This run uses the ASAP7 PDK with modified .lib files. The gates' delay, capacitance and power values were changed, so the results differ from those of the original ASAP7. The other PDK files (.lef, .gds, wire RC) are unchanged.

**src/rtl/order_dispatch.sv**
```systemverilog
// Sequencer for one arithmetic instruction on the A/B/C unit: load operands, issue order, write back.
// Define ORDER_DISPATCH_STATS_EN to add done/error event counters for the panel.
module order_dispatch #(
  parameter int unsigned SETTLE_CYC  = 4,
  parameter int unsigned TIMEOUT_CYC = 100,
  parameter int unsigned TMO_W       = 7
) (
  input  logic        clk,
  input  logic        resetn,
  input  logic        start_from_pu,
  input  logic [2:0]  opcode_from_pu,
  input  logic        mem_ready_from_mem,
  input  logic        au_answer_from_ctrl,
  output logic        mem_read_req_to_mem,
  output logic        mem_write_req_to_mem,
  output logic [1:0]  mem_addr_sel_to_mem,
  output logic        clear_a_to_ctrl,
  output logic        move_c_to_a_to_ctrl,
  output logic        move_c_to_b_to_ctrl,
  output logic        move_b_to_c_to_ctrl,
  output logic        order_add_to_ctrl,
  output logic        order_sub_to_ctrl,
  output logic        order_mul_to_ctrl,
  output logic        order_div_to_ctrl,
  output logic        order_and_to_ctrl,
  output logic        busy_to_pu,
  output logic        done_to_pu,
`ifdef ORDER_DISPATCH_STATS_EN
  output logic [15:0] ops_done_cnt_to_pnl,
  output logic [15:0] ops_err_cnt_to_pnl,
`endif
  output logic        error_to_pu
);

  typedef enum logic [12:0] {
    StIdle   = 13'b0000000000001,
    StClr    = 13'b0000000000010,
    StSettle = 13'b0000000000100,
    StRd1    = 13'b0000000001000,
    StMva    = 13'b0000000010000,
    StRd2    = 13'b0000000100000,
    StMvb    = 13'b0000001000000,
    StOrd    = 13'b0000010000000,
    StWait   = 13'b0000100000000,
    StFix    = 13'b0001000000000,
    StWr     = 13'b0010000000000,
    StDone   = 13'b0100000000000,
    StErr    = 13'b1000000000000
  } state_e;

  localparam logic [3:0]       SettleLoad = 4'(SETTLE_CYC - 1);
  localparam logic [TMO_W-1:0] TmoLast    = TMO_W'(TIMEOUT_CYC - 1);

  state_e           state_q, state_d;
  logic [2:0]       opcode_q;
  logic [3:0]       settle_q;
  logic [TMO_W-1:0] tmo_q;

  always_comb begin
    state_d = state_q;
    unique case (state_q)
      StIdle:   if (start_from_pu) state_d = (opcode_from_pu <= 3'd4) ? StClr : StErr;
      StClr:    state_d = StSettle;
      StSettle: if (settle_q == 4'd0) state_d = StRd1;
      StRd1:    if (mem_ready_from_mem) state_d = StMva;
      StMva:    state_d = StRd2;
      StRd2:    if (mem_ready_from_mem) state_d = StMvb;
      StMvb:    state_d = StOrd;
      StOrd:    state_d = StWait;
      StWait: begin
        // An answer arriving on the expiry cycle still counts as success.
        if (au_answer_from_ctrl) begin
          state_d = (opcode_q == 3'd3 || opcode_q == 3'd4) ? StFix : StWr;
        end else if (tmo_q == TmoLast) begin
          state_d = StErr;
        end
      end
      StFix:    state_d = StWr;
      StWr:     if (mem_ready_from_mem) state_d = StDone;
      StDone:   state_d = StIdle;
      StErr:    state_d = StIdle;
      default:  state_d = StIdle;
    endcase
  end

  // Outputs are registered from the next state so they line up with the state register.
  always_ff @(posedge clk) begin
    if (!resetn) begin
      state_q              <= StIdle;
      opcode_q             <= 3'd0;
      settle_q             <= 4'd0;
      tmo_q                <= '0;
      mem_read_req_to_mem  <= 1'b0;
      mem_write_req_to_mem <= 1'b0;
      mem_addr_sel_to_mem  <= 2'd0;
      clear_a_to_ctrl      <= 1'b0;
      move_c_to_a_to_ctrl  <= 1'b0;
      move_c_to_b_to_ctrl  <= 1'b0;
      move_b_to_c_to_ctrl  <= 1'b0;
      order_add_to_ctrl    <= 1'b0;
      order_sub_to_ctrl    <= 1'b0;
      order_mul_to_ctrl    <= 1'b0;
      order_div_to_ctrl    <= 1'b0;
      order_and_to_ctrl    <= 1'b0;
      busy_to_pu           <= 1'b0;
      done_to_pu           <= 1'b0;
      error_to_pu          <= 1'b0;
    end else begin
      state_q <= state_d;
      if (state_q == StIdle && start_from_pu) opcode_q <= opcode_from_pu;
      if (state_d == StSettle) settle_q <= (state_q == StSettle) ? settle_q - 4'd1 : SettleLoad;
      tmo_q <= (state_q == StWait) ? tmo_q + 1'b1 : '0;

      mem_read_req_to_mem  <= (state_d == StRd1 && state_q != StRd1) ||
                              (state_d == StRd2 && state_q != StRd2);
      mem_write_req_to_mem <= (state_d == StWr && state_q != StWr);
      mem_addr_sel_to_mem  <= (state_d == StRd2) ? 2'd1 : (state_d == StWr) ? 2'd2 : 2'd0;
      clear_a_to_ctrl      <= (state_d == StClr);
      move_c_to_a_to_ctrl  <= (state_d == StMva);
      move_c_to_b_to_ctrl  <= (state_d == StMvb);
      move_b_to_c_to_ctrl  <= (state_d == StFix);
      order_add_to_ctrl    <= (state_d == StOrd) && (opcode_q == 3'd0);
      order_sub_to_ctrl    <= (state_d == StOrd) && (opcode_q == 3'd1);
      order_mul_to_ctrl    <= (state_d == StOrd) && (opcode_q == 3'd2);
      order_div_to_ctrl    <= (state_d == StOrd) && (opcode_q == 3'd3);
      order_and_to_ctrl    <= (state_d == StOrd) && (opcode_q == 3'd4);
      busy_to_pu           <= (state_d != StIdle);
      done_to_pu           <= (state_d == StDone);
      error_to_pu          <= (state_d == StErr);
    end
  end

`ifdef ORDER_DISPATCH_STATS_EN
  always_ff @(posedge clk) begin
    if (!resetn) begin
      ops_done_cnt_to_pnl <= 16'd0;
      ops_err_cnt_to_pnl  <= 16'd0;
    end else begin
      if (done_to_pu)  ops_done_cnt_to_pnl <= ops_done_cnt_to_pnl + 16'd1;
      if (error_to_pu) ops_err_cnt_to_pnl  <= ops_err_cnt_to_pnl + 16'd1;
    end
  end
`endif

endmodule
```
**config.mk**
```make
export PLATFORM = asap7
export DESIGN_NAME = order_dispatch
export DESIGN_NICKNAME = d
export VERILOG_FILES = /design/src/rtl/order_dispatch.sv
export SDC_FILE = /design/constraint.sdc
export NUM_CORES = 1
export LEC_CHECK = 0
export BC_NLDM_LIB_FILES = /design/modified/asap7sc7p5t_AO_RVT_FF_nldm_211120.lib /design/modified/asap7sc7p5t_INVBUF_RVT_FF_nldm_220122.lib /design/modified/asap7sc7p5t_OA_RVT_FF_nldm_211120.lib /design/modified/asap7sc7p5t_SIMPLE_RVT_FF_nldm_211120.lib /design/modified/asap7sc7p5t_SEQ_RVT_FF_nldm_220123.lib
export BUFFER_PORTS_ARGS = -buffer_cell BUFx3_ASAP7_75t_R
export CAP_MARGIN = 20
export CORE_MARGIN = 1.5
export CORE_UTILIZATION = 55
export CORNER = BC
export CTS_BUF_LIST = BUFx4_ASAP7_75t_R BUFx8_ASAP7_75t_R BUFx16f_ASAP7_75t_R
export DETAILED_ROUTE_END_ITERATION = 10
export HOLD_SLACK_MARGIN = 15.0
export PLACE_DENSITY_LB_ADDON = 0.05
export SLEW_MARGIN = 20
export SYNTH_ARGS = -nofsm -noshare
export SYNTH_HDL_FRONTEND = slang
export SYNTH_SLANG_ARGS = --single-unit
export TNS_END_PERCENT = 5
```
**constraint.sdc**
```tcl
# times in ps, capacitances in fF
create_clock -name clk -period 201 [get_ports clk]
set_input_delay 40.2 -clock clk [delete_from_list [all_inputs] [get_ports clk]]
set_output_delay 40.2 -clock clk [all_outputs]
set_load 5 [all_outputs]
```
**asap7_excerpts/config.mk**
```make
# From asap7/config.mk (excerpt)
# The design's config.mk overrides what is set with ?=.
export DONT_USE_CELLS          = *x1p*_ASAP7* *xp*_ASAP7*
export DONT_USE_CELLS          += SDF* ICG*
export IO_PLACER_H             ?= M4
export IO_PLACER_V             ?= M5
export MIN_ROUTING_LAYER       ?= M2
export MIN_CLK_ROUTING_LAYER   ?= M4
export MAX_ROUTING_LAYER       ?= M7
```
**asap7_excerpts/tech.lef**
```lef
# From asap7/lef/asap7_tech_1x_201209.lef (excerpt)
LAYER M2
  TYPE ROUTING ;
  DIRECTION HORIZONTAL ;
  WIDTH 0.018 ;
  PITCH 0.045 0.036 ;
END M2
LAYER M3
  TYPE ROUTING ;
  DIRECTION VERTICAL ;
  PITCH 0.036 ;
  WIDTH 0.018 ;
END M3
LAYER M4
  TYPE ROUTING ;
  DIRECTION HORIZONTAL ;
  PITCH 0.048 ;
  WIDTH 0.024 ;
END M4
LAYER M5
  TYPE ROUTING ;
  DIRECTION VERTICAL ;
  PITCH 0.048 ;
  WIDTH 0.024 ;
END M5
LAYER M6
  TYPE ROUTING ;
  DIRECTION HORIZONTAL ;
  PITCH 0.064 ;
  WIDTH 0.032 ;
END M6
LAYER M7
  TYPE ROUTING ;
  DIRECTION VERTICAL ;
  PITCH 0.064 ;
  WIDTH 0.032 ;
  TYPE ROUTING ;
  DIRECTION VERTICAL ;
END M7
# From asap7/lef/asap7sc7p5t_28_R_1x_220121a.lef (excerpt)
SITE asap7sc7p5t
  CLASS CORE ;
  SIZE 0.054 BY 0.270 ;
END asap7sc7p5t
```
**asap7_excerpts/setRC.tcl**
```tcl
# From asap7/setRC.tcl (excerpt)
# Resistance in kohm and capacitance in fF, per um of wire. Final timing uses extracted values instead.
set_layer_rc -layer M2 -resistance 4.62311E-02 -capacitance 1.84542E-01
set_layer_rc -layer M3 -resistance 3.63251E-02 -capacitance 1.53955E-01
set_layer_rc -layer M4 -resistance 2.03083E-02 -capacitance 1.89434E-01
set_layer_rc -layer M5 -resistance 1.93005E-02 -capacitance 1.71593E-01
set_layer_rc -layer M6 -resistance 1.18619E-02 -capacitance 1.76146E-01
set_layer_rc -layer M7 -resistance 1.25311E-02 -capacitance 1.47030E-01
set_wire_rc -signal -resistance 3.23151E-02 -capacitance 1.73323E-01
set_wire_rc -clock -resistance 5.13971E-02 -capacitance 1.44549E-01
```
**asap7_excerpts/modified/cells.lib**
```liberty
/* modified .lib: these are not the original PDK's values */
/* Excerpt of the modified library that the flow read. Cells: for some kinds of gate, the type with
   the most instances after synthesis of run 1. Some cells of the worst setup path after synthesis
   of run 1 are included. Some of that path's arcs have their delay table, with only the index
   points near the path's slews and loads. The other tables are samples, cut to their first index
   points. All files have the units and conditions of the first. Other cells, attributes and tables
   are omitted. */
/* /design/modified/asap7sc7p5t_AO_RVT_FF_nldm_211120.lib (modified) */
library (asap7sc7p5t_AO_RVT_FF_nldm_211120) {
  delay_model : table_lookup;
  capacitive_load_unit (1,ff);
  leakage_power_unit : "1pW";
  time_unit : "1ps";
  voltage_unit : "1V";
  nom_voltage : 0.77;
  lu_table_template (delay_template_7x7_x1) {
    variable_1 : input_net_transition;
    variable_2 : total_output_net_capacitance;
  }
  cell (AO32x1_ASAP7_75t_R) {
    area : 0.11664;
    leakage_power () {
      value : 59.166;
    }
    pin (Y) {
      direction : output;
      function : "(A1 * A2 * A3) + (B1 * B2)";
      timing () {
        related_pin : "A1";
        timing_sense : positive_unate;
        timing_type : combinational;
        cell_rise (delay_template_7x7_x1) {
          index_1 ("5, 10");
          index_2 ("0.72, 1.44");
          values ( \
            "13.4943, 15.6479", \
            "14.5839, 16.7328" \
          );
        }
      }
    }
    pin (A1) {
      direction : input;
      capacitance : 0.58373;
    }
    pin (A2) {
      direction : input;
      capacitance : 0.493224;
    }
    pin (A3) {
      direction : input;
      capacitance : 0.54332;
    }
    pin (B1) {
      direction : input;
      capacitance : 0.510204;
    }
    pin (B2) {
      direction : input;
      capacitance : 0.465243;
    }
  }
}
/* /design/modified/asap7sc7p5t_INVBUF_RVT_FF_nldm_220122.lib (modified) */
library (asap7sc7p5t_INVBUF_RVT_FF_nldm_211120) {
  lu_table_template (delay_template_7x7_x1) {
    variable_1 : input_net_transition;
    variable_2 : total_output_net_capacitance;
  }
  power_lut_template (power_template_7x7_x1) {
    variable_1 : input_transition_time;
    variable_2 : total_output_net_capacitance;
  }
  cell (BUFx2_ASAP7_75t_R) {
    area : 0.0729;
    leakage_power () {
      value : 56.5361;
    }
    pin (Y) {
      direction : output;
      function : "A";
      timing () {
        related_pin : "A";
        timing_sense : positive_unate;
        timing_type : combinational;
        cell_rise (delay_template_7x7_x1) {
          index_1 ("5, 10, 20");
          index_2 ("1.44, 2.88, 5.76");
          values ( \
            "10.0097, 11.8137, 15.0126", \
            "11.2125, 13.0119, 16.2127", \
            "13.344, 15.1322, 18.3249" \
          );
        }
      }
    }
    pin (A) {
      direction : input;
      capacitance : 0.623205;
    }
  }
  cell (INVx1_ASAP7_75t_R) {
    area : 0.04374;
    leakage_power () {
      value : 27.0714;
    }
    pin (Y) {
      direction : output;
      function : "!A";
      timing () {
        related_pin : "A";
        timing_sense : negative_unate;
        timing_type : combinational;
        cell_rise (delay_template_7x7_x1) {
          index_1 ("5, 10");
          index_2 ("0.72, 1.44, 2.88");
          values ( \
            "3.4492, 4.76071, 7.32886", \
            "4.43076, 5.87751, 8.43409" \
          );
        }
      }
      internal_power () {
        related_pin : "A";
        rise_power (power_template_7x7_x1) {
          index_1 ("5, 10, 20");
          index_2 ("0.72, 1.44, 2.88");
          values ( \
            "0.121769, 0.125411, 0.128399", \
            "0.117243, 0.119434, 0.121653", \
            "0.118824, 0.11968, 0.120395" \
          );
        }
      }
    }
    pin (A) {
      direction : input;
      capacitance : 0.888831;
    }
  }
}
/* /design/modified/asap7sc7p5t_OA_RVT_FF_nldm_211120.lib (modified) */
library (asap7sc7p5t_OA_RVT_FF_nldm_211120) {
  lu_table_template (delay_template_7x7_x1) {
    variable_1 : input_net_transition;
    variable_2 : total_output_net_capacitance;
  }
  cell (OA21x2_ASAP7_75t_R) {
    area : 0.10206;
    leakage_power () {
      value : 121.945;
    }
    pin (Y) {
      direction : output;
      function : "(A1 * B) + (A2 * B)";
      timing () {
        related_pin : "A1";
        timing_sense : positive_unate;
        timing_type : combinational;
        cell_rise (delay_template_7x7_x1) {
          index_1 ("5, 10, 20");
          index_2 ("1.44, 2.88, 5.76");
          values ( \
            "11.0461, 12.8333, 15.8947", \
            "12.0782, 13.8659, 16.9249", \
            "14.0571, 15.8264, 18.8791" \
          );
        }
      }
    }
    pin (A1) {
      direction : input;
      capacitance : 0.636908;
    }
    pin (A2) {
      direction : input;
      capacitance : 0.667945;
    }
    pin (B) {
      direction : input;
      capacitance : 0.655411;
    }
  }
}
/* /design/modified/asap7sc7p5t_SIMPLE_RVT_FF_nldm_211120.lib (modified) */
library (asap7sc7p5t_SIMPLE_RVT_FF_nldm_250407) {
  lu_table_template (delay_template_7x7) {
    variable_1 : input_net_transition;
    variable_2 : total_output_net_capacitance;
  }
  power_lut_template (power_template_7x7) {
    variable_1 : input_transition_time;
    variable_2 : total_output_net_capacitance;
  }
  cell (AND2x2_ASAP7_75t_R) {
    area : 0.08748;
    pin (Y) {
      direction : output;
      function : "(A * B)";
      timing () {
        related_pin : "B";
        timing_sense : positive_unate;
        timing_type : combinational;
        cell_rise (delay_template_7x7) {
          index_1 ("5, 10");
          index_2 ("1.44, 2.88");
          values ( \
            "10.6234, 12.4567", \
            "11.6854, 13.5108" \
          );
        }
      }
    }
    pin (A) {
      direction : input;
      capacitance : 0.582493;
    }
    pin (B) {
      direction : input;
      capacitance : 0.594321;
    }
  }
  cell (AND3x1_ASAP7_75t_R) {
    area : 0.08748;
    cell_leakage_power : 71.5754;
    leakage_power () {
      value : 71.5754;
    }
    pin (Y) {
      direction : output;
      function : "(A * B * C)";
      internal_power () {
        related_pin : "C";
        rise_power (power_template_7x7) {
          index_1 ("5, 10, 20");
          index_2 ("0.72, 1.44, 2.88");
          values ( \
            "0.40558, 0.416594, 0.429885", \
            "0.393621, 0.404516, 0.417848", \
            "0.382525, 0.389652, 0.401529" \
          );
        }
      }
    }
    pin (A) {
      direction : input;
      capacitance : 0.672922;
    }
    pin (B) {
      direction : input;
      capacitance : 0.63082;
    }
    pin (C) {
      direction : input;
      capacitance : 0.66478;
    }
  }
  cell (NAND2x1_ASAP7_75t_R) {
    area : 0.08748;
    cell_leakage_power : 74.4833;
    leakage_power () {
      value : 74.4833;
    }
    pin (Y) {
      direction : output;
      function : "(!A) + (!B)";
      timing () {
        related_pin : "A";
        timing_sense : negative_unate;
        timing_type : combinational;
        cell_rise (delay_template_7x7) {
          index_1 ("5, 10");
          index_2 ("0.72, 1.44, 2.88");
          values ( \
            "6.9019, 8.68391, 12.1479", \
            "8.36064, 10.1533, 13.6409" \
          );
        }
      }
    }
    pin (A) {
      direction : input;
      capacitance : 1.46741;
    }
    pin (B) {
      direction : input;
      capacitance : 1.46955;
    }
  }
  cell (NOR2x1_ASAP7_75t_R) {
    area : 0.08748;
    cell_leakage_power : 32.111;
    leakage_power () {
      value : 32.111;
    }
    pin (Y) {
      direction : output;
      function : "(!A * !B)";
      timing () {
        related_pin : "A";
        timing_sense : negative_unate;
        timing_type : combinational;
        cell_rise (delay_template_7x7) {
          index_1 ("5, 10, 20");
          index_2 ("0.72, 1.44");
          values ( \
            "4.32459, 5.52863", \
            "5.10138, 6.34385", \
            "6.10214, 7.5835" \
          );
        }
      }
    }
    pin (A) {
      direction : input;
      capacitance : 1.1657;
    }
    pin (B) {
      direction : input;
      capacitance : 1.18148;
    }
  }
  cell (OR2x2_ASAP7_75t_R) {
    area : 0.08748;
    pin (Y) {
      direction : output;
      function : "(A) + (B)";
      timing () {
        related_pin : "B";
        timing_sense : positive_unate;
        timing_type : combinational;
        cell_fall (delay_template_7x7) {
          index_1 ("10, 20");
          index_2 ("2.88, 5.76, 11.52");
          values ( \
            "20.974, 25.2376, 32.7444", \
            "24.1101, 28.3835, 35.9054" \
          );
        }
      }
    }
    pin (A) {
      direction : input;
      capacitance : 0.734872;
    }
    pin (B) {
      direction : input;
      capacitance : 0.732214;
    }
  }
  cell (OR3x1_ASAP7_75t_R) {
    area : 0.08748;
    cell_leakage_power : 48.7805;
    leakage_power () {
      value : 48.7805;
    }
    pin (Y) {
      direction : output;
      function : "(A) + (B) + (C)";
      timing () {
        related_pin : "A";
        timing_sense : positive_unate;
        timing_type : combinational;
        cell_fall (delay_template_7x7) {
          index_1 ("20, 40");
          index_2 ("0.72, 1.44, 2.88, 5.76");
          values ( \
            "22.9622, 25.617, 30.0472, 37.7363", \
            "27.5945, 30.3394, 34.8837, 42.7286" \
          );
        }
      }
    }
    pin (A) {
      direction : input;
      capacitance : 0.83673;
    }
    pin (B) {
      direction : input;
      capacitance : 0.784879;
    }
    pin (C) {
      direction : input;
      capacitance : 0.827223;
    }
  }
  cell (XOR2x2_ASAP7_75t_R) {
    area : 0.16038;
    cell_leakage_power : 167.183;
    leakage_power () {
      value : 167.183;
    }
    pin (Y) {
      direction : output;
      function : "(A * !B) + (!A * B)";
      timing () {
        related_pin : "B";
        timing_sense : non_unate;
        timing_type : combinational;
        cell_rise (delay_template_7x7) {
          index_1 ("10, 20, 40");
          index_2 ("1.44, 2.88");
          values ( \
            "25.8999, 28.5782", \
            "28.9193, 31.5952", \
            "33.4367, 36.1007" \
          );
        }
      }
    }
    pin (A) {
      direction : input;
      capacitance : 1.44395;
    }
    pin (B) {
      direction : input;
      capacitance : 1.56852;
    }
  }
}
/* /design/modified/asap7sc7p5t_SEQ_RVT_FF_nldm_220123.lib (modified) */
library (asap7sc7p5t_SEQ_RVT_FF_nldm_220123) {
  lu_table_template (delay_template_7x7) {
    variable_1 : input_net_transition;
    variable_2 : total_output_net_capacitance;
  }
  power_lut_template (passive_power_template_7x1) {
    variable_1 : input_transition_time;
  }
  cell (DFFHQNx1_ASAP7_75t_R) {
    area : 0.2916;
    leakage_power () {
      value : 132.614;
    }
    pin (QN) {
      direction : output;
      function : "IQN";
      timing () {
        related_pin : "CLK";
        timing_sense : non_unate;
        timing_type : rising_edge;
        cell_fall (delay_template_7x7) {
          index_1 ("5, 10");
          index_2 ("1.44, 2.88, 5.76");
          values ( \
            "31.8522, 36.9933, 44.8787", \
            "33.2122, 38.3545, 46.2391" \
          );
        }
      }
    }
    pin (CLK) {
      direction : input;
      capacitance : 0.605532;
      internal_power () {
        when : "(!D * !QN)";
        fall_power (passive_power_template_7x1) {
          index_1 ("5, 10");
          values ( \
            "0.540154, 0.535794" \
          );
        }
      }
    }
    pin (D) {
      direction : input;
      capacitance : 0.720766;
    }
    ff (IQN,IQNN) {
      clocked_on : "CLK";
      next_state : "!D";
    }
  }
}
```
# results with the modified .lib
The excerpt's cells in the synthesized netlist of run 1
{ "synth_cells_by_type": {"columns": ["lib_cell", "n", "area_um2"], "rows": [
  ["DFFHQNx1", 36, 10.498],
  ["INVx1", 33, 1.443],
  ["AND3x1", 26, 2.274],
  ["AND2x2", 13, 1.137],
  ["OA21x2", 12, 1.225],
  ["NAND2x1", 11, 0.962],
  ["OR3x1", 5, 0.437],
  ["XOR2x2", 4, 0.642],
  ["AO32x1", 4, 0.467],
  ["BUFx2", 4, 0.292],
  ["OR2x2", 3, 0.262],
  ["NOR2x1", 2, 0.175],
  ["types not in the excerpt (13)", 37, 4.564],
  ["total", 190, 24.378]
]} }

Worst setup path after synthesis of run 1, arc by arc
OpenSTA, ideal clock, no wires.
{ "synth_launch": {"path_type": "register to register", "launch_clk_at_ps": 0.0} }
{ "synth_arcs": {"columns": ["lib_cell", "arc", "edges", "in_slew_ps", "output_load_fF", "cell_delay_ps"], "rows": [
  ["DFFHQNx1", "CLK to QN", "rise to fall", 0.0, 4.95, 41.3],
  ["OR3x1", "A to Y", "fall to fall", 30.6, 2.82, 32.4],
  ["OR2x2", "B to Y", "fall to fall", 19.8, 3.65, 25.2],
  ["OR3x1", "C to Y", "fall to fall", 14.2, 2.18, 27.1],
  ["XOR2x2", "B to Y", "fall to rise", 16.6, 0.59, 26.3],
  ["AND2x2", "B to Y", "rise to rise", 6.8, 0.72, 10.1]
]} }
{ "synth_capture": {"arrival_ps": 162.5, "t_required_ps": 187.8, "setup_slack_ps": 25.3} }

# results with the modified .lib
==> results of run 1 <==
[flip-flops by register name, summed over array words and instances, names as in the netlist]
register and count:
order_and_to_ctrl 1, move_c_to_b_to_ctrl 1, mem_write_req_to_mem 1, busy_to_pu 1, move_c_to_a_to_ctrl 1, order_sub_to_ctrl 1
tmo_q 7, order_add_to_ctrl 1, opcode_q 3, order_div_to_ctrl 1, mem_addr_sel_to_mem 2, order_mul_to_ctrl 1
mem_read_req_to_mem 1, state_q 6, settle_q 4, move_b_to_c_to_ctrl 1, done_to_pu 1, clear_a_to_ctrl 1
error_to_pu 1
[metrics by stage]
stage               instances  worst slack (ps)  instance area [um2]
floorplan                 190             25.29                24.38
global placement          262             23.44                27.94
detailed placement        262             21.65                27.94
CTS                       270             20.89                28.68
global route              270             16.98                28.68
finish                    270             19.15                28.68
[timing repair]
item                      in CTS  in global routing
hold buffers                   1                  0
hold endpoints to repair       1                  0
gates resized for setup        0                  0
[cell usage in the layout, fill, tap and decap left out, drive strengths merged]
master	instances
INV	34
NAND2	11
DFFHQN	36
OA31	1
AO32	4
XOR2	4
AND5	8
AND3	26
OR4	1
BUF	35
OA211	6
OA21	12
AND4	9
OAI21	3
AO21	4
AND2	13
NAND3	1
AOI21	2
NOR2	2
OR2	4
OR5	1
OR3	5
[worst register-to-register path: cells and delay by family, from the launching register on]
kind,cells,stage delay [ps]
and+or+nand+nor,5,128
DFF,1,45
[layer usage]
layer	wire [um]	up-vias
M3	209	93
M2	164	894
M4	36	22
M7	0	-
M5	18	0
M6	0	0
M1	-	721
[power groups by stage]
stage | logic, mW | registers (mW) | clock network (mW)
final | 0.0697 | 0.213 | 0.162
after global routing | 0.0724 | 0.214 | 0.170
after CTS | 0.0696 | 0.213 | 0.163
after detailed placement | 0.0690 | 0.220 | 0
after global placement | 0.0681 | 0.220 | 0
after floorplan | 0.0561 | 0.219 | 0
[cell type report]
class	count	area (um2)	area share
clock buffers	6	0.6124	0.02135
flip-flops and latches	36	10.50	0.3660
clock inverters	1	0.05832	0.002034
repair buffers	29	2.522	0.08795
multi-input cells	117	12.15	0.4235
inverters	33	1.443	0.05033
well taps	48	1.400	0.04881
[logic make-up (layout without fill, tap and decap cells)]
group / Yosys count / after routing / share of synthesized area
AOI/OAI and AO/OA: 32 / 32 / 0.1453
DFF: 36 / 36 / 0.4306
buffers and inverters: 37 / 69 / 0.07117
and+or+nand+nor: 81 / 81 / 0.3266
xor gates and xnor gates: 4 / 4 / 0.02632
[worst paths after layout]
kind | start | to | slack, ps
setup / recovery | state_q[10]$_SDFF_PN0_ | state_q[0]$_SDFF_PN1_ | 19
hold / removal | start_from_pu | clear_a_to_ctrl$_SDFF_PN0_ | 19
setup reg to reg | state_q[10]$_SDFF_PN0_ | state_q[0]$_SDFF_PN1_ | 19
hold reg to reg | opcode_q[0]$_SDFFE_PN0P_ | order_mul_to_ctrl$_SDFF_PN0_ | 36
==> impl_metrics.env, run 1 <==
export IMPL_globalplace_congestion=0.5162
export IMPL_yosys_area_top_type="DFFHQNx1"
export IMPL_p_leak_nw=17.37
export IMPL_grt_max_degree=25
export IMPL_die_h_um=9.657
export IMPL_rsz0062_at_grt="no"
export IMPL_clockPowerShare=0.364
export IMPL_cap_viol_max_count=0
export IMPL_drt_iter0_markers=32
export IMPL_grt_pass1_wl_um=697
export IMPL_cp_slowest_stage_delay_ps=45
export IMPL_yosysMostFrequentCell="DFFHQNx1"
export IMPL_clock_path_buffers=2
export IMPL_grt_use_m2=0.1294
export IMPL_ys_top_cells_by_count="36 x DFFHQNx1, 33 x INVx1, 26 x AND3x1, 13 x AND2x2, 12 x OA21x2"
export IMPL_critPathBufInv=0
export IMPL_finalHoldViolations=0
export IMPL_total_power_mw=0.4446
export IMPL_area_delta_synth_final_pct=17.64
export IMPL_cts_root_buf="BUFx4"
export IMPL_coreArea_um2=43.04
export IMPL_dp_hpwl_um=339.3
export IMPL_ioPinCount=24
export IMPL_use_m4=0.02162
export IMPL_crit_family="simple AND/OR/NAND/NOR gates"
export IMPL_crit_top_cell="AND5x2"
export IMPL_crit_fanout=8
export IMPL_critPathLaunchType="flop"
export IMPL_vdd_drop_max_mv=3.401
export IMPL_p_sw_frac=0.3170
export IMPL_reg2regPathDepth=5
export IMPL_yosys_top_cells_area="DFFHQNx1 43%, AND3x1 9.3%, INVx1 5.9%"
export IMPL_worst_pin_slew_ps=38.59
export IMPL_via_per_inst=6.407
export IMPL_grt_use_m3=0.1187
export IMPL_worstHoldPathType="input pin to flop"
export IMPL_ant_nets=0
export IMPL_grt_overflow_total=0
export IMPL_pwr_density_cell_nw_per_um2=15500
export IMPL_h_tree_depth=2
export IMPL_grt_usage=0.05999
export IMPL_status="finished, final reports clean"
export IMPL_final_util=0.6663
export IMPL_crit_cells=5
export IMPL_die_w_um=9.657
export IMPL_p_sw_mw=0.1410
export IMPL_p_int_mw=0.3036
export IMPL_cts_sinks=36
export IMPL_drc_errors=0
export IMPL_drtPass1Iterations=4
export IMPL_num_vias=1730
export IMPL_path_class="flop to flop"
export IMPL_layout_drive_gt1_share=0.3559
export IMPL_cp_arrival_ps=204
export IMPL_whs_path_depth=2
export IMPL_portBuffers=23
export IMPL_async_flop_share=0
export IMPL_fmax_mhz=5499
export IMPL_cts_tree="built"
export IMPL_cts_setup_buffers=0
export IMPL_synth_cell_types=25
export IMPL_synth_nets=198
export IMPL_num_fill_cells=231
export IMPL_avgSynthCellArea_um2=0.1283
export IMPL_wl_per_cell_um=1.589
export IMPL_ys_ff_latch=36
export IMPL_path_clk_slew_ps=13
export IMPL_fin_crit_ps=181.8
export IMPL_routed_wl_um=429
export IMPL_cts_buffers=5
export IMPL_cp_end_kind="flop"
export IMPL_fin_skew_ps=1.779
export IMPL_drv_slew=0
export IMPL_grt_most_used_layer="M2"
export IMPL_start_util=0.5664
export IMPL_yosysTopAreaCellShare=0.4306
export IMPL_fin_hold_ws_ps=18.52
export IMPL_cpMaxStageDelayCell="DFFHQNx1"
export IMPL_critical_path_cell_chain="AND5x2, AND5x2, OR3x1, OR5x1, NAND3x1"
export IMPL_synth_seq_area_share=0.4306
export IMPL_setup_viol=0
export IMPL_dieArea_um2=93.26
export IMPL_synthCells=190
export IMPL_rows=24
export IMPL_antennaDiodeCount=0
export IMPL_grt_pass1_vias=1605
export IMPL_comb_power_share=0.157
export IMPL_synth_warnings=1
export IMPL_maxSlewHeadroom=0.8794
export IMPL_insertion_delay_ps=32
export IMPL_p_seq_frac=0.480
export IMPL_finalCritPeriodShare=0.9047
export IMPL_finalNetCount=230
export IMPL_cp_data_required_time_ps=224
export IMPL_setup_tns_ps=0
export IMPL_syn_area_um2=24.38
export IMPL_synth_main_ff_cell="DFFHQNx1"
No activity file was read; power rests on OpenSTA's default activity.
==> run 2, diff against run 1 <==
- CORE_ASPECT_RATIO: unset -> 0.5
# results with the modified .lib
==> run 2 against run 1 <==
Compared with the run above: largest power group unchanged; sequential cell count did not move; combinational power barely moved; first-iteration DRC count rose by 69%; largest cell class unchanged; count of clock-buffer cells in the layout did not move; via count fell by 0.58%; design area fell by 2.0%; setup slack improved by 2.6 ps; critical endpoint unchanged; register-to-register slack improved by 3 ps; critical path depth did not move.
==> impl_metrics.env, run 2 (synthesized netlist as in run 1, its figures left out) <==
export IMPL_status="finished, final reports clean"
export IMPL_regArea_um2=10.50
export IMPL_final_util=0.6925
export IMPL_via_per_inst=6.798
export IMPL_drt_iter0_markers=54
export IMPL_fmax_mhz=5579
export IMPL_largest_reg_flops=7
export IMPL_maxSlewHeadroom=0.8788
export IMPL_crit_fanout=8
export IMPL_finalHoldViolations=0
export IMPL_dr_wl_m4_um=45
export IMPL_cp_slowest_stage_delay_ps=46
export IMPL_drv_slew=0
export IMPL_fin_skew_ps=2.510
export IMPL_grt_pass1_vias=1678
export IMPL_ioPinCount=24
export IMPL_globalplace_congestion=0.5345
export IMPL_cpMaxStageDelayCell="DFFHQNx1"
export IMPL_ant_nets=0
export IMPL_cp_data_required_time_ps=225
export IMPL_setup_viol=0
export IMPL_wl_m3_um=187
export IMPL_cap_viol_max_count=0
export IMPL_critical_path_cell_chain="AND5x2, AND5x2, OR3x1, OR5x1, NAND3x1"
export IMPL_path_clk_slew_ps=16
export IMPL_cts_buffers=5
export IMPL_multiInputGateArea_um2=12.15
export IMPL_rows=16
export IMPL_cts_sinks=36
export IMPL_dieArea_um2=95.69
export IMPL_fin_crit_ps=179.3
export IMPL_num_fill_cells=215
export IMPL_vdd_drop_max_mv=6.748
export IMPL_p_leak_nw=17.21
export IMPL_crit_top_cell="AND5x2"
export IMPL_cts_tree="built"
export IMPL_clock_path_buffers=2
export IMPL_final_cell_mix="36 x DFFHQNx1, 33 x INVx1, 26 x AND3x1, 26 x BUFx3, 13 x AND2x2"
export IMPL_finalCritPeriodShare=0.8918
export IMPL_critPathLaunchType="flop"
export IMPL_pwr_density_cell_nw_per_um2=16240
export IMPL_grt_max_degree=25
export IMPL_final_cells=253
export IMPL_dp_hpwl_um=329.3
export IMPL_final_common_cell="DFFHQNx1"
export IMPL_area_delta_synth_final_pct=15.31
export IMPL_drt_m2_wl_um=184
export IMPL_top_register="tmo_q"
export IMPL_rsz0062_at_grt="no"
export IMPL_worst_pin_slew_ps=38.77
export IMPL_coreArea_um2=40.59
export IMPL_cp_end_kind="flop"
export IMPL_die_w_um=12.42
export IMPL_drtPass1Iterations=4
export IMPL_layout_drive_gt1_share=0.3529
export IMPL_wl_per_cell_um=1.711
export IMPL_h_tree_depth=2
export IMPL_antennaDiodeCount=0
export IMPL_grt_overflow_total=0
export IMPL_start_util=0.6006
export IMPL_cp_arrival_ps=204
export IMPL_insertion_delay_ps=33
export IMPL_num_vias=1720
export IMPL_worstHoldPathType="input pin to flop"
export IMPL_die_h_um=7.708
export IMPL_setup_tns_ps=0
export IMPL_grt_usage=0.05801
export IMPL_reg_top3="tmo_q x7, state_q x6, settle_q x4"
export IMPL_routed_wl_um=433
export IMPL_path_class="flop to flop"
export IMPL_placedCellCount=244
export IMPL_portBuffers=23
export IMPL_finalNetCount=228
export IMPL_drc_errors=0
export IMPL_grt_pass1_wl_um=721
export IMPL_cts_root_buf="BUFx4"
==> run 2: cell count changes in the layout (fill, tap and decap cells not counted) <==
cell   previous run  this run
BUFx3            28        26
INVx3             0         1
==> run 2: final cells by class <==
class / instances / area share
timing repair buffer: 27 / 0.08351
inverter: 33 / 0.05135
sequential: 36 / 0.3734
clock inverter: 2 / 0.004668
clock buffer: 6 / 0.02178
multi-input combinational: 117 / 0.4321
tap: 32 / 0.03320
==> run 2: per-layer routing <==
metal	up-vias	GRT usage	part of all wire
M4	19	0.02817	0.10
M3	79	0.1046	0.43
M5	0	0.01517	0.035
M1	718	-	-
M7	-	0	0
M2	904	0.1357	0.42
M6	0	0	0
==> run 2: final timing paths <==
check / start / slack (ps) / to / depth (start not counted)
max: state_q[10]$_SDFF_PN0_ / 22 / state_q[0]$_SDFF_PN1_ / 5
min: start_from_pu / 16 / clear_a_to_ctrl$_SDFF_PN0_ / 2
max reg2reg: state_q[10]$_SDFF_PN0_ / 22 / state_q[0]$_SDFF_PN1_ / 5
min reg2reg: opcode_q[0]$_SDFFE_PN0P_ / 36 / order_add_to_ctrl$_SDFF_PN0_ / 1
==> run 2: through the flow <==
step	instance area, um2	total power, mW	setup slack (ps)	hold WS, ps
6_report	28.11	0.4565	21.75	16.06
4_1_cts	28.11	0.4581	22.36	16.75
5_1_grt	28.11	0.4681	18.50	16.42
2_1_floorplan	24.38	0.2756	25.29	33.86
3_5_place_dp	27.29	0.2888	21.02	35.78
3_3_place_gp	27.29	0.2887	22.99	36.14
==> run 2: critical path, delay by kind of cell (launching register included) <==
| family | cells | cell delay [ps] |
|---|---|---|
| DFF | 1 | 46 |
| and+or+nand+nor | 5 | 124 |
==> run 2: repair_timing <==
item                       in CTS  in global routing
setup buffers                   0                  0
gates resized for setup         0                  0
hold endpoints to repair        1                  0
hold buffers                    1                  0
setup endpoints to repair       0                  0
==> run 2: power breakdown <==
part	internal, mW	leakage, nW	switching, mW	total [mW]
Clock	0.0680	0.364	0.106	0.174
Combinational	0.0309	11.7	0.0386	0.0695
Sequential	0.206	5.19	0.00663	0.213
